[src/rtl/mac_pkg.sv]
// mac_pkg: shared widths, parameter defaults and FSM encoding for the MAC sequencer
package mac_pkg;
    localparam int DP_SUM_W      = 20;
    localparam int LANES         = 16;
    localparam int PIX_W         = 8;
    localparam int IDX_W         = 10;
    localparam int N_CHUNKS_DEF  = 49;
    localparam int N_NEURONS_DEF = 32;
    localparam int ACC_W_DEF     = 26;
    typedef enum logic [1:0] {IDLE, ISSUE, DRAIN, OUTPUT} state_t;
endpackage

[src/rtl/lat_pipe.sv]
// lat_pipe: resettable shift register carrying per-chunk tags through memory and datapath latency
module lat_pipe #(
    parameter int DEPTH = 2,
    parameter int W     = 3
) (
    input  logic         clk,
    input  logic         rst_n,
    input  logic [W-1:0] d,
    output logic [W-1:0] q
);
    logic [W-1:0] s [DEPTH];
    // shift one stage per cycle; reset drops every in-flight tag
    always_ff @(posedge clk or negedge rst_n)
        if (!rst_n) for (int i = 0; i < DEPTH; i++) s[i] <= '0;
        else begin
            s[0] <= d;
            for (int i = 1; i < DEPTH; i++) s[i] <= s[i-1];
        end
    assign q = s[DEPTH-1];
endmodule

[src/rtl/mac_sequencer.sv]
// mac_sequencer: streams pixel/weight chunks into the dot-product datapath and accumulates one total per neuron
module mac_sequencer
    import mac_pkg::*;
#(
    parameter int N_CHUNKS  = N_CHUNKS_DEF,
    parameter int N_NEURONS = N_NEURONS_DEF,
    parameter int MEM_LAT   = 1,
    parameter int DP_LAT    = 1,
    parameter int ACC_W     = ACC_W_DEF,
    parameter int PADDR_W   = 6,
    parameter int WADDR_W   = 11
) (
    input  logic                clk,
    input  logic                rst_n,
    input  logic                start,
    output logic                busy,
    output logic                done,
    output logic                mem_en,
    output logic [PADDR_W-1:0]  pix_addr,
    output logic [WADDR_W-1:0]  wgt_addr,
    input  logic [DP_SUM_W-1:0] dp_sum,
    output logic                out_valid,
    input  logic                out_ready,
    output logic [ACC_W-1:0]    out_data,
    output logic [IDX_W-1:0]    out_idx
);
    localparam int L = MEM_LAT + DP_LAT;
    state_t           state;
    logic [IDX_W-1:0] n;
    logic [ACC_W-1:0] acc, sum_ext, total;
    logic             last_c, tail_v, tail_f, tail_l;
    assign last_c  = pix_addr == PADDR_W'(N_CHUNKS - 1);
    assign busy    = state != IDLE;
    assign sum_ext = ACC_W'(dp_sum);
    assign total   = tail_f ? sum_ext : acc + sum_ext;
    lat_pipe #(.DEPTH(L), .W(3)) u_pipe (
        .clk   (clk),
        .rst_n (rst_n),
        .d     ({mem_en, pix_addr == '0, last_c}),
        .q     ({tail_v, tail_f, tail_l})
    );
    // control FSM: issue chunks back to back, drain the latency, then hold the result until accepted
    always_ff @(posedge clk or negedge rst_n)
        if (!rst_n) begin
            state     <= IDLE;
            mem_en    <= 1'b0;
            pix_addr  <= '0;
            wgt_addr  <= '0;
            n         <= '0;
            acc       <= '0;
            out_valid <= 1'b0;
            out_data  <= '0;
            out_idx   <= '0;
            done      <= 1'b0;
        end else begin
            done <= 1'b0;
            if (tail_v) acc <= total;
            case (state)
                IDLE: if (start && !done) begin
                    state    <= ISSUE;
                    mem_en   <= 1'b1;
                    pix_addr <= '0;
                    wgt_addr <= '0;
                    n        <= '0;
                end
                ISSUE: begin
                    wgt_addr <= wgt_addr + WADDR_W'(1);
                    pix_addr <= last_c ? '0 : pix_addr + PADDR_W'(1);
                    if (last_c) begin
                        state  <= DRAIN;
                        mem_en <= 1'b0;
                    end
                end
                DRAIN: if (tail_v && tail_l) begin
                    state     <= OUTPUT;
                    out_valid <= 1'b1;
                    out_data  <= total;
                    out_idx   <= n;
                end
                OUTPUT: if (out_ready) begin
                    out_valid <= 1'b0;
                    if (n == IDX_W'(N_NEURONS - 1)) begin
                        state <= IDLE;
                        done  <= 1'b1;
                    end else begin
                        state  <= ISSUE;
                        mem_en <= 1'b1;
                        n      <= n + IDX_W'(1);
                    end
                end
                default: state <= IDLE;
            endcase
        end
endmodule

[config.mk]
export PLATFORM = ihp-sg13g2
export DESIGN_NAME = mac_sequencer
export DESIGN_NICKNAME = d
export VERILOG_FILES = /design/src/rtl/mac_pkg.sv /design/src/rtl/lat_pipe.sv /design/src/rtl/mac_sequencer.sv
export SDC_FILE = /design/constraint.sdc
export NUM_CORES = 1
export LEC_CHECK = 0
export BUFFER_PORTS_ARGS = -buffer_cell sg13g2_buf_4
export CORE_MARGIN = 20
export CORE_UTILIZATION = 55
export DETAILED_ROUTE_END_ITERATION = 12
export PLACE_DENSITY = 0.77
export RECOVER_POWER = 50
export SYNTH_ARGS = -nofsm -noshare
export SYNTH_HDL_FRONTEND = slang
export SYNTH_HIERARCHICAL = 1
export SYNTH_SLANG_ARGS = --single-unit
[constraint.sdc]
create_clock -name clk -period 3.2 [get_ports clk]
set_clock_uncertainty 0.15 [all_clocks]
set_input_delay 0.32 -clock clk [delete_from_list [all_inputs] [get_ports clk]]
set_output_delay 0.32 -clock clk [all_outputs]
set_load 0.05 [all_outputs]
==> flow_metrics.env, run 1 <==
export IMPL_postRouteWirelength_um=21600
export IMPL_tritoncts="done"
export IMPL_hp_class="register to register"
export IMPL_startpoint_type="register"
export IMPL_crit_required_ns=3.23
export IMPL_wl_metal2_um=11600
export IMPL_rsz0062_at_grt="false"
export IMPL_synth_top_area_share_pct=43.3
export IMPL_syn2layout_area_growth_pct=13.1
export IMPL_powerDensity_nw_per_um2=226
export IMPL_initial_core_util_pct=56.6
export IMPL_synth_commonest_cells="100 x dfrbpq_1, 89 x nor2_1, 72 x o21ai_1"
export IMPL_grt_pass1_wl_um=35100
export IMPL_worst_ep_arrival_time_ns=2.58
export IMPL_instances_no_fill=863
export IMPL_cts_sinks=100
export IMPL_reg2reg_from="acc[4]"
export IMPL_clkPwrFrac_pct=39.6
export IMPL_dr_wl_metal3_um=9300
export IMPL_ys_flop_type="dfrbpq_1"
export IMPL_gp_congestion=0.501
export IMPL_cpPeakStageDelay_ns=0.30
export IMPL_worstMarginPinSlew_ns=0.583
export IMPL_die_width_um=183
export IMPL_r2r_cells=11
export IMPL_track_usage_pct=8.79
export IMPL_fin_ws_ns=0.645
export IMPL_vias=5551
export IMPL_post_cts_resized=0
export IMPL_nFillCells=1017
export IMPL_num_io_pins=81
export IMPL_syn_avg_cell_area_um2=14.8
export IMPL_yosysUniqueCellTypes=34
export IMPL_netSwitchingFraction_pct=16.0
export IMPL_p_int_mw=2.43
export IMPL_seq_area_um2=4900
export IMPL_ys_ff_latch=100
export IMPL_wl_metal4_um=730
export IMPL_grt_pass1_vias=5666
export IMPL_cap_violations=0
export IMPL_hold_viol=0
export IMPL_rrSetupSlack_ns=0.64
export IMPL_endpoint_kind="register"
export IMPL_synth_cells=763
export IMPL_violations="max-fanout violations"
export IMPL_setup_violations=0
export IMPL_reg2reg_to="acc[24]"
export IMPL_place_inst=834
export IMPL_first_pass_iters=4
export IMPL_antenna_found_initial=0
export IMPL_place_ws_ns=0.578
export IMPL_path_class="register to register"
export IMPL_clock_path_buffers=2
export IMPL_core_um2=20000
export IMPL_num_rows=37
export IMPL_htreeDepth=4
export IMPL_grt_ovfl_total=0
export IMPL_routedWlPerCell_um=25.1
export IMPL_yosysMostFrequentCell="dfrbpq_1"
export IMPL_synth_nets=787
export IMPL_postRouteAntennaNets=0
export IMPL_drive_above_1_share_pct=7.53
export IMPL_seq_area_frac_synth_pct=43.3
export IMPL_yosysTopAreaCell="dfrbpq_1"
export IMPL_peakVddDrop_mv=5.65
export IMPL_ys_warnings_count=4
export IMPL_drc_errors=0
export IMPL_path_cells="nor2_1 > nor3_1 > and2_1 > a221oi_1 > o21ai_1 > a221oi_1 > o21ai_1 > nand3_1 > buf_1 > or4_1 > nand3_1"
export IMPL_crit_start="acc[4]"
export IMPL_dieArea_um2=33600
export IMPL_tns_ns=0
export IMPL_placed_cell_area_um2=12300
export IMPL_die_h_um=183
export IMPL_cp_max_fo=8
export IMPL_drv_fanout=1
export IMPL_crit_slowest_cell="o21ai_1"
export IMPL_switchingPower_uw=464
export IMPL_hold_path_startpoint="u_pipe/s[5]"
export IMPL_fin_crit_sh_pct=79.8
export IMPL_antennaDiodeCount=0
export IMPL_dp_hpwl_um=16700
export IMPL_clockRootBuffer="buf_8"
export IMPL_via_per_inst=6.43
export IMPL_power_frac_comb_pct=4.5
export IMPL_min_to="u_pipe/q[2]"
export IMPL_fin_crit_ns=2.56
export IMPL_multi_input_comb_area_um2=5560
export IMPL_finalPower_mw=2.89
export IMPL_taps=0
export IMPL_hold_depth=0
export IMPL_maxSlewHeadroom_pct=76.8
export IMPL_drtIter0Drc=366
export IMPL_io_buffers=80
export IMPL_maxSlewViolCount=0
export IMPL_clkSlewWorstSetupHoldPaths_ns=0.03
export IMPL_netlist_area_um2=11300
export IMPL_fmax_ghz=0.391
export IMPL_cts_buffers=17
export IMPL_seqPwrFrac_pct=56.0
export IMPL_grt_max_degree=17
export IMPL_synth_area_leaders="dfrbpq_1 43%, o21ai_1 5.8%, nor2_1 5.7%, xnor2_1 4.7%, nand2_1 4.6%"
export IMPL_postCtsSetupBuffers=0
export IMPL_p_leak_nw=529
export IMPL_clk_latency_ns=0.30
export IMPL_outcome="complete, but fails checks"
export IMPL_nets=877
export IMPL_final_area_um2=12800
export IMPL_cts_hold_buf=0
## cells by family after synthesis
group / count (synthesis) / synth area share [%]
buffers and inverters: 106 / 7.55
multiplexers: 18 / 2.89
AND/OR/NAND/NOR: 323 / 24.8
XOR/XNOR: 55 / 7.06
AO/OA/AOI/OAI: 161 / 14.4
flip-flops: 100 / 43.3
## sequential cells by signal, indices dropped and copies added (netlist names), 2 cells and up
signal	cells
acc	26
u_pipe/s	3
n	10
state	2
wgt_addr	11
out_idx	10
u_pipe/q	3
out_data	26
pix_addr	6
## through the flow
step / utilization (%) / hold WS [ns]
after global placement: 61.3 / 0.0350
after global routing: 64.0 / 0.0453
final: 64.0 / 0.0461
after floorplan: - / 0.0336
after detailed placement: 61.3 / 0.0379
after CTS: 65.3 / 0.0443
## cell type report
class | count | share of cell area [%]
Clock buffer | 17 | 5.85
Clock inverter | 12 | 0.510
Inverter | 38 | 1.62
Multi-Input combinational cell | 557 | 43.4
Sequential cell | 100 | 38.3
Timing Repair Buffer | 139 | 10.3
## worst max-delay path: cells and delay by family, from the launching register on
family / cells / cell delay, ns
flip-flops: 1 / 0.27
AND/OR/NAND/NOR: 6 / 0.94
buffers and inverters: 1 / 0.17
AO/OA/AOI/OAI: 4 / 0.91
## layout by cell type, fill, tap and decap left out, types with 37 or more instances in the layout
cell type,instances
dfrbpq_1,100
buf_1,96
nor2_1,89
o21ai_1,72
nand2_1,71
inv_1,50
a21oi_1,47
buf_4,43
nand3_1,38
xnor2_1,37
## worst max-delay path by stage
stage / cells past startpoint / to / slack (ns)
after floorplan: 14 / acc[24] / 1.05
after global placement: 12 / acc[24] / 0.65
after detailed placement: 12 / acc[24] / 0.58
after CTS: 11 / acc[24] / 0.70
after global routing: 11 / acc[24] / 0.48
final: 11 / acc[24] / 0.64
## metal layers
| layer | part of all wire, % | vias to the layer above | track usage [%] |
|---|---|---|---|
| Metal2 | 54 | 2545 | 22.9 |
| Metal5 | 0 | - | 0 |
| Metal3 | 43 | 145 | 13.3 |
| Metal1 | - | 2861 | - |
| Metal4 | 3.4 | 0 | 0.108 |
## power groups by stage
stage / clock network (mW) / logic (mW) / registers [mW]
final: 1.14 / 0.129 / 1.62
after detailed placement: 0 / 0.129 / 1.63
after global placement: 0 / 0.125 / 1.63
after CTS: 1.16 / 0.130 / 1.62
after global routing: 1.21 / 0.142 / 1.62
after floorplan: 0 / 0.0782 / 1.64
Power figures use the tool's default switching activity.
==> run 2, diff against run 1 <==
==> constraint.sdc (replaced) <==
create_clock -name clk -period 2.55 [get_ports clk]
set_clock_uncertainty 0.15 [all_clocks]
set_input_delay 0.255 -clock clk [delete_from_list [all_inputs] [get_ports clk]]
set_output_delay 0.255 -clock clk [all_outputs]
set_load 0.05 [all_outputs]
==> flow_metrics.env, run 2 (synthesis results as in run 1) <==
export IMPL_cap_violations=0
export IMPL_postRouteAntennaNets=0
export IMPL_grt_ovfl_total=0
export IMPL_place_ws_ns=0.166
export IMPL_hp_class="input port to register"
export IMPL_io_buffers=80
export IMPL_die_width_um=183
export IMPL_worstMarginPinSlew_ns=0.438
export IMPL_antenna_found_initial=0
export IMPL_first_pass_iters=5
export IMPL_syn2layout_area_growth_pct=12.3
export IMPL_dieArea_um2=33600
export IMPL_path_cells="a21o_1 > a21oi_2 > nand2_2 > a221oi_1 > o21ai_1 > a221oi_1 > o21ai_1 > nand3_1 > buf_1 > nand3_1 > nand4_1"
export IMPL_clk_latency_ns=0.30
export IMPL_powerDensity_nw_per_um2=286
export IMPL_htreeDepth=4
export IMPL_routedWlPerCell_um=25.1
export IMPL_wl_metal4_um=1160
export IMPL_fin_crit_ns=2.29
export IMPL_hold_viol=0
export IMPL_grt_max_degree=17
export IMPL_crit_required_ns=2.57
export IMPL_maxSlewHeadroom_pct=82.5
export IMPL_cpPeakStageDelay_ns=0.33
export IMPL_antennaDiodeCount=0
export IMPL_gp_congestion=0.503
export IMPL_taps=0
export IMPL_via_per_inst=6.50
export IMPL_wl_metal2_um=11300
export IMPL_drc_errors=0
export IMPL_drv_fanout=1
export IMPL_cp_max_fo=7
export IMPL_fin_ws_ns=0.260
export IMPL_dr_wl_metal3_um=9220
export IMPL_vias=5638
export IMPL_crit_slowest_cell="a221oi_1"
export IMPL_cp_num_buf_inv=1
export IMPL_initial_core_util_pct=56.6
export IMPL_final_area_um2=12700
export IMPL_outcome="complete, but fails checks"
export IMPL_placed_cell_area_um2=12200
export IMPL_violations="max-fanout violations"
export IMPL_drive_above_1_share_pct=5.07
export IMPL_cts_sinks=100
export IMPL_fin_crit_sh_pct=89.8
export IMPL_die_h_um=183
export IMPL_grt_pass1_wl_um=35200
export IMPL_endpoint_kind="register"
export IMPL_path_class="register to register"
export IMPL_clock_path_buffers=2
export IMPL_grt_pass1_vias=5564
export IMPL_most_common_layout_cells="119 x buf_1, 100 x dfrbpq_1, 89 x nor2_1"
export IMPL_nets=882
export IMPL_seq_area_um2=4900
export IMPL_cts_buffers=17
export IMPL_reg_top3="acc (26), out_data (26), wgt_addr (11)"
export IMPL_p_leak_nw=537
export IMPL_fmax_ghz=0.437
export IMPL_track_usage_pct=8.78
export IMPL_setup_violations=0
export IMPL_maxSlewViolCount=0
export IMPL_worst_ep_arrival_time_ns=2.31
export IMPL_rsz0062_at_grt="false"
export IMPL_finalPower_mw=3.63
export IMPL_nFillCells=996
export IMPL_peakVddDrop_mv=17.0
export IMPL_dp_hpwl_um=16600
export IMPL_tns_ns=0
export IMPL_multi_input_comb_area_um2=5550
export IMPL_cp_top_family="compound AO/OA/AOI/OAI gates"
export IMPL_core_um2=20000
export IMPL_tritoncts="done"
export IMPL_startpoint_type="register"
export IMPL_clockRootBuffer="buf_8"
export IMPL_clkSlewWorstSetupHoldPaths_ns=0.03
export IMPL_num_rows=37
export IMPL_num_io_pins=81
export IMPL_postRouteWirelength_um=21800
export IMPL_post_cts_resized=0
export IMPL_drtIter0Drc=523
export IMPL_layout_commonest_cell="buf_1"
## run 2: timing repair
action,in CTS,in global routing
endpoints found under the hold margin,2,0
hold buffers,2,0
setup endpoints to repair,0,2
setup buffers,0,5
## run 2: final cells by class
class                      count  share of cell area, %
inverter                      38                   1.63
clock buffer                  17                   5.90
timing repair buffer         144                   9.68
clock inverter                12                  0.514
sequential                   100                   38.6
multi-input combinational    557                   43.7
## run 2: routing by layer
layer	GRT usage [%]	up-vias	part of all wire, %
Metal5	0	-	0.17
Metal4	0.309	4	5.3
Metal3	13.3	207	42
Metal2	22.6	2552	52
Metal1	-	2875	-
## run 2: worst reg2reg max path: stages, from the launching register on
cell and delay [ns]:
dfrbpq_1 0.23, a21o_1 0.17, a21oi_2 0.10, nand2_2 0.13, a221oi_1 0.27, o21ai_1 0.14
a221oi_1 0.33, o21ai_1 0.20, nand3_1 0.16, buf_1 0.12, nand3_1 0.10, nand4_1 0.07
## run 2: final timing paths
kind / to / from / slack [ns] / depth (start not counted)
max: out_data[25] / acc[2] / 0.26 / 11
max reg2reg: out_data[25] / acc[2] / 0.26 / 11
min reg2reg: u_pipe/q[0] / u_pipe/s[3] / 0.05 / 0
min in group asynchronous: wgt_addr[5] / rst_n / 0.44 / 2
max in group asynchronous: acc[9] / rst_n / 1.09 / 5
min: acc[18] / dp_sum[18] / 0.01 / 3
## run 2: where the power goes
part,internal (mW),switching [mW],total (mW)
logic,0.0652,0.0985,0.164
registers,2.03,0.000712,2.03
clock network,0.953,0.481,1.43
total,3.05,0.580,3.63
## run 2: stage by stage
| stage | hold WS (ns) | util [%] | instances |
|---|---|---|---|
| after floorplan | 0.0336 | - | 763 |
| after global placement | 0.0338 | 61.2 | 832 |
| after detailed placement | 0.0342 | 61.2 | 832 |
| after CTS | 0.00342 | 65.4 | 863 |
| after global routing | 0.0173 | 63.5 | 868 |
| final | 0.0145 | 63.5 | 868 |
==> run 3, diff against run 2 <==
--- a/config.mk
+++ b/config.mk
@@ -5,11 +5,11 @@
 export SDC_FILE = /design/constraint.sdc
 export NUM_CORES = 1
 export LEC_CHECK = 0
-export BUFFER_PORTS_ARGS = -buffer_cell sg13g2_buf_4
 export CORE_MARGIN = 20
-export CORE_UTILIZATION = 55
+export CORE_UTILIZATION = 63
 export DETAILED_ROUTE_END_ITERATION = 12
-export PLACE_DENSITY = 0.77
+export DONT_BUFFER_PORTS = 1
+export PLACE_DENSITY = 0.82
 export RECOVER_POWER = 50
 export SYNTH_ARGS = -nofsm -noshare
 export SYNTH_HDL_FRONTEND = slang
==> flow_metrics.env, run 3 (synthesis results as in run 1) <==
export IMPL_outcome="complete, but fails checks"
export IMPL_violations="max-capacitance violations, max-fanout violations"
export IMPL_clkSlewWorstSetupHoldPaths_ns=0.04
export IMPL_rsz0062_at_grt="false"
export IMPL_wl_metal2_um=11100
export IMPL_grt_ovfl_total=0
export IMPL_power_frac_comb_pct=4.8
export IMPL_p_int_mw=2.58
export IMPL_drive_above_1_share_pct=2.93
export IMPL_nFillCells=806
export IMPL_fmax_ghz=0.439
export IMPL_die_width_um=174
export IMPL_setup_violations=0
export IMPL_routedWlPerCell_um=26.7
export IMPL_worstMarginPinSlew_ns=1.39
export IMPL_endpoint_kind="register"
export IMPL_num_io_pins=81
export IMPL_path_class="register to register"
export IMPL_clock_path_buffers=2
export IMPL_via_per_inst=6.86
export IMPL_grt_pass1_wl_um=33600
export IMPL_gp_congestion=0.523
export IMPL_tns_ns=0
export IMPL_drc_errors=0
export IMPL_antennaDiodeCount=0
export IMPL_htreeDepth=4
export IMPL_peakVddDrop_mv=4.05
export IMPL_fin_crit_ns=2.28
export IMPL_vias=5389
export IMPL_track_usage_pct=9.20
export IMPL_clk_latency_ns=0.33
export IMPL_grt_pass1_vias=5212
export IMPL_clkPwrFrac_pct=29.2
export IMPL_grt_max_degree=101
export IMPL_maxSlewHeadroom_pct=44.7
export IMPL_placed_cell_area_um2=10900
export IMPL_taps=0
export IMPL_cts_buffers=17
export IMPL_drv_fanout=2
export IMPL_dieArea_um2=30300
export IMPL_top_layer_used="Metal5"
export IMPL_crit_required_ns=2.61
export IMPL_powerDensity_nw_per_um2=261
export IMPL_first_pass_iters=5
export IMPL_fin_util_pct=68.7
export IMPL_postRouteAntennaNets=0
export IMPL_reg_top3="acc (26), out_data (26), wgt_addr (11)"
export IMPL_num_rows=34
export IMPL_drtIter0Drc=366
export IMPL_netSwitchingFraction_pct=16.2
export IMPL_io_buffers=0
export IMPL_seqPwrFrac_pct=66.0
export IMPL_hold_viol=0
export IMPL_layout_commonest_cell="dfrbpq_1"
export IMPL_fin_hold_ws_ns=0.0211
export IMPL_place_inst=733
export IMPL_most_common_layout_cells="100 x dfrbpq_1, 89 x nor2_1, 72 x o21ai_1"
export IMPL_cts_sinks=100
export IMPL_p_leak_nw=404
export IMPL_fin_crit_sh_pct=89.4
export IMPL_cap_violations=1
export IMPL_core_um2=17100
export IMPL_startpoint_type="register"
export IMPL_tritoncts="done"
export IMPL_initial_core_util_pct=66.0
export IMPL_worst_ep_arrival_time_ns=2.34
export IMPL_clockRootBuffer="buf_4"
export IMPL_syn2layout_area_growth_pct=4.15
export IMPL_antenna_found_initial=0
export IMPL_dp_hpwl_um=15100
export IMPL_postRouteWirelength_um=21000
export IMPL_maxSlewViolCount=0
export IMPL_final_area_um2=11800
export IMPL_die_h_um=174
export IMPL_instances_no_fill=786
export IMPL_post_cts_resized=0
export IMPL_switchingPower_uw=500
export IMPL_nets=800
export IMPL_hp_class="input port to register"
export IMPL_cp_max_fo=7
export IMPL_dr_wl_metal3_um=9150
export IMPL_wl_metal4_um=701
## run 3: through the flow
step,setup WS (ns),total power [mW]
2_1_floorplan,0.462,2.15
3_3_place_gp,0.397,2.14
3_5_place_dp,0.300,2.15
4_1_cts,0.269,3.07
5_1_grt,0.0973,3.17
6_report,0.271,3.08
## run 3: layout make-up
cell class,count,area [um2],share of cell area [%]
clock buffer,17,392,3.33
multi-input combinational,557,5560,47.2
clock inverter,12,65.3,0.554
inverter,38,207,1.76
timing repair buffer,62,660,5.60
sequential,100,4900,41.6
## run 3: power by group through the flow
stage | logic (mW) | clock network [mW] | registers (mW)
2_1_floorplan | 0.0981 | 0 | 2.05
3_3_place_gp | 0.0918 | 0 | 2.05
3_5_place_dp | 0.0955 | 0 | 2.05
4_1_cts | 0.123 | 0.921 | 2.03
5_1_grt | 0.160 | 0.975 | 2.03
6_report | 0.147 | 0.899 | 2.03
## run 3: metal layers
layer | track usage, % | vias to the layer above
Metal2 | 23.8 | 2528
Metal1 | - | 2712
Metal3 | 14.1 | 147
Metal4 | 0.104 | 2
Metal5 | 0 | -
## run 3: path summary, 6_finish.rpt
path                              from      endpoint  slack [ns]  cells after the start
max                             acc[2]  out_data[24]        0.27                     11
min                         dp_sum[18]  out_data[18]        0.02                      4
max reg2reg                     acc[2]  out_data[24]        0.27                     11
min reg2reg                u_pipe/s[4]   u_pipe/q[1]        0.05                      0
max in group asynchronous        rst_n       acc[24]        1.03                      1
min in group asynchronous        rst_n   wgt_addr[6]        1.13                      1
## run 3: critical path, cell delays in order, from the launching register on
cell and delay [ns]:
dfrbpq_1 0.23, a21o_1 0.16, a21oi_2 0.09, nand2_2 0.12, a221oi_1 0.24, o21ai_1 0.14
a221oi_1 0.33, o21ai_1 0.19, nand3_1 0.13, buf_1 0.16, nand4_1 0.14, nand3_1 0.07
## run 3: timing repair
action                                 4_1_cts  5_1_grt
setup buffers                                0        0
endpoints found under the hold margin      143      102
hold buffers                                21        3
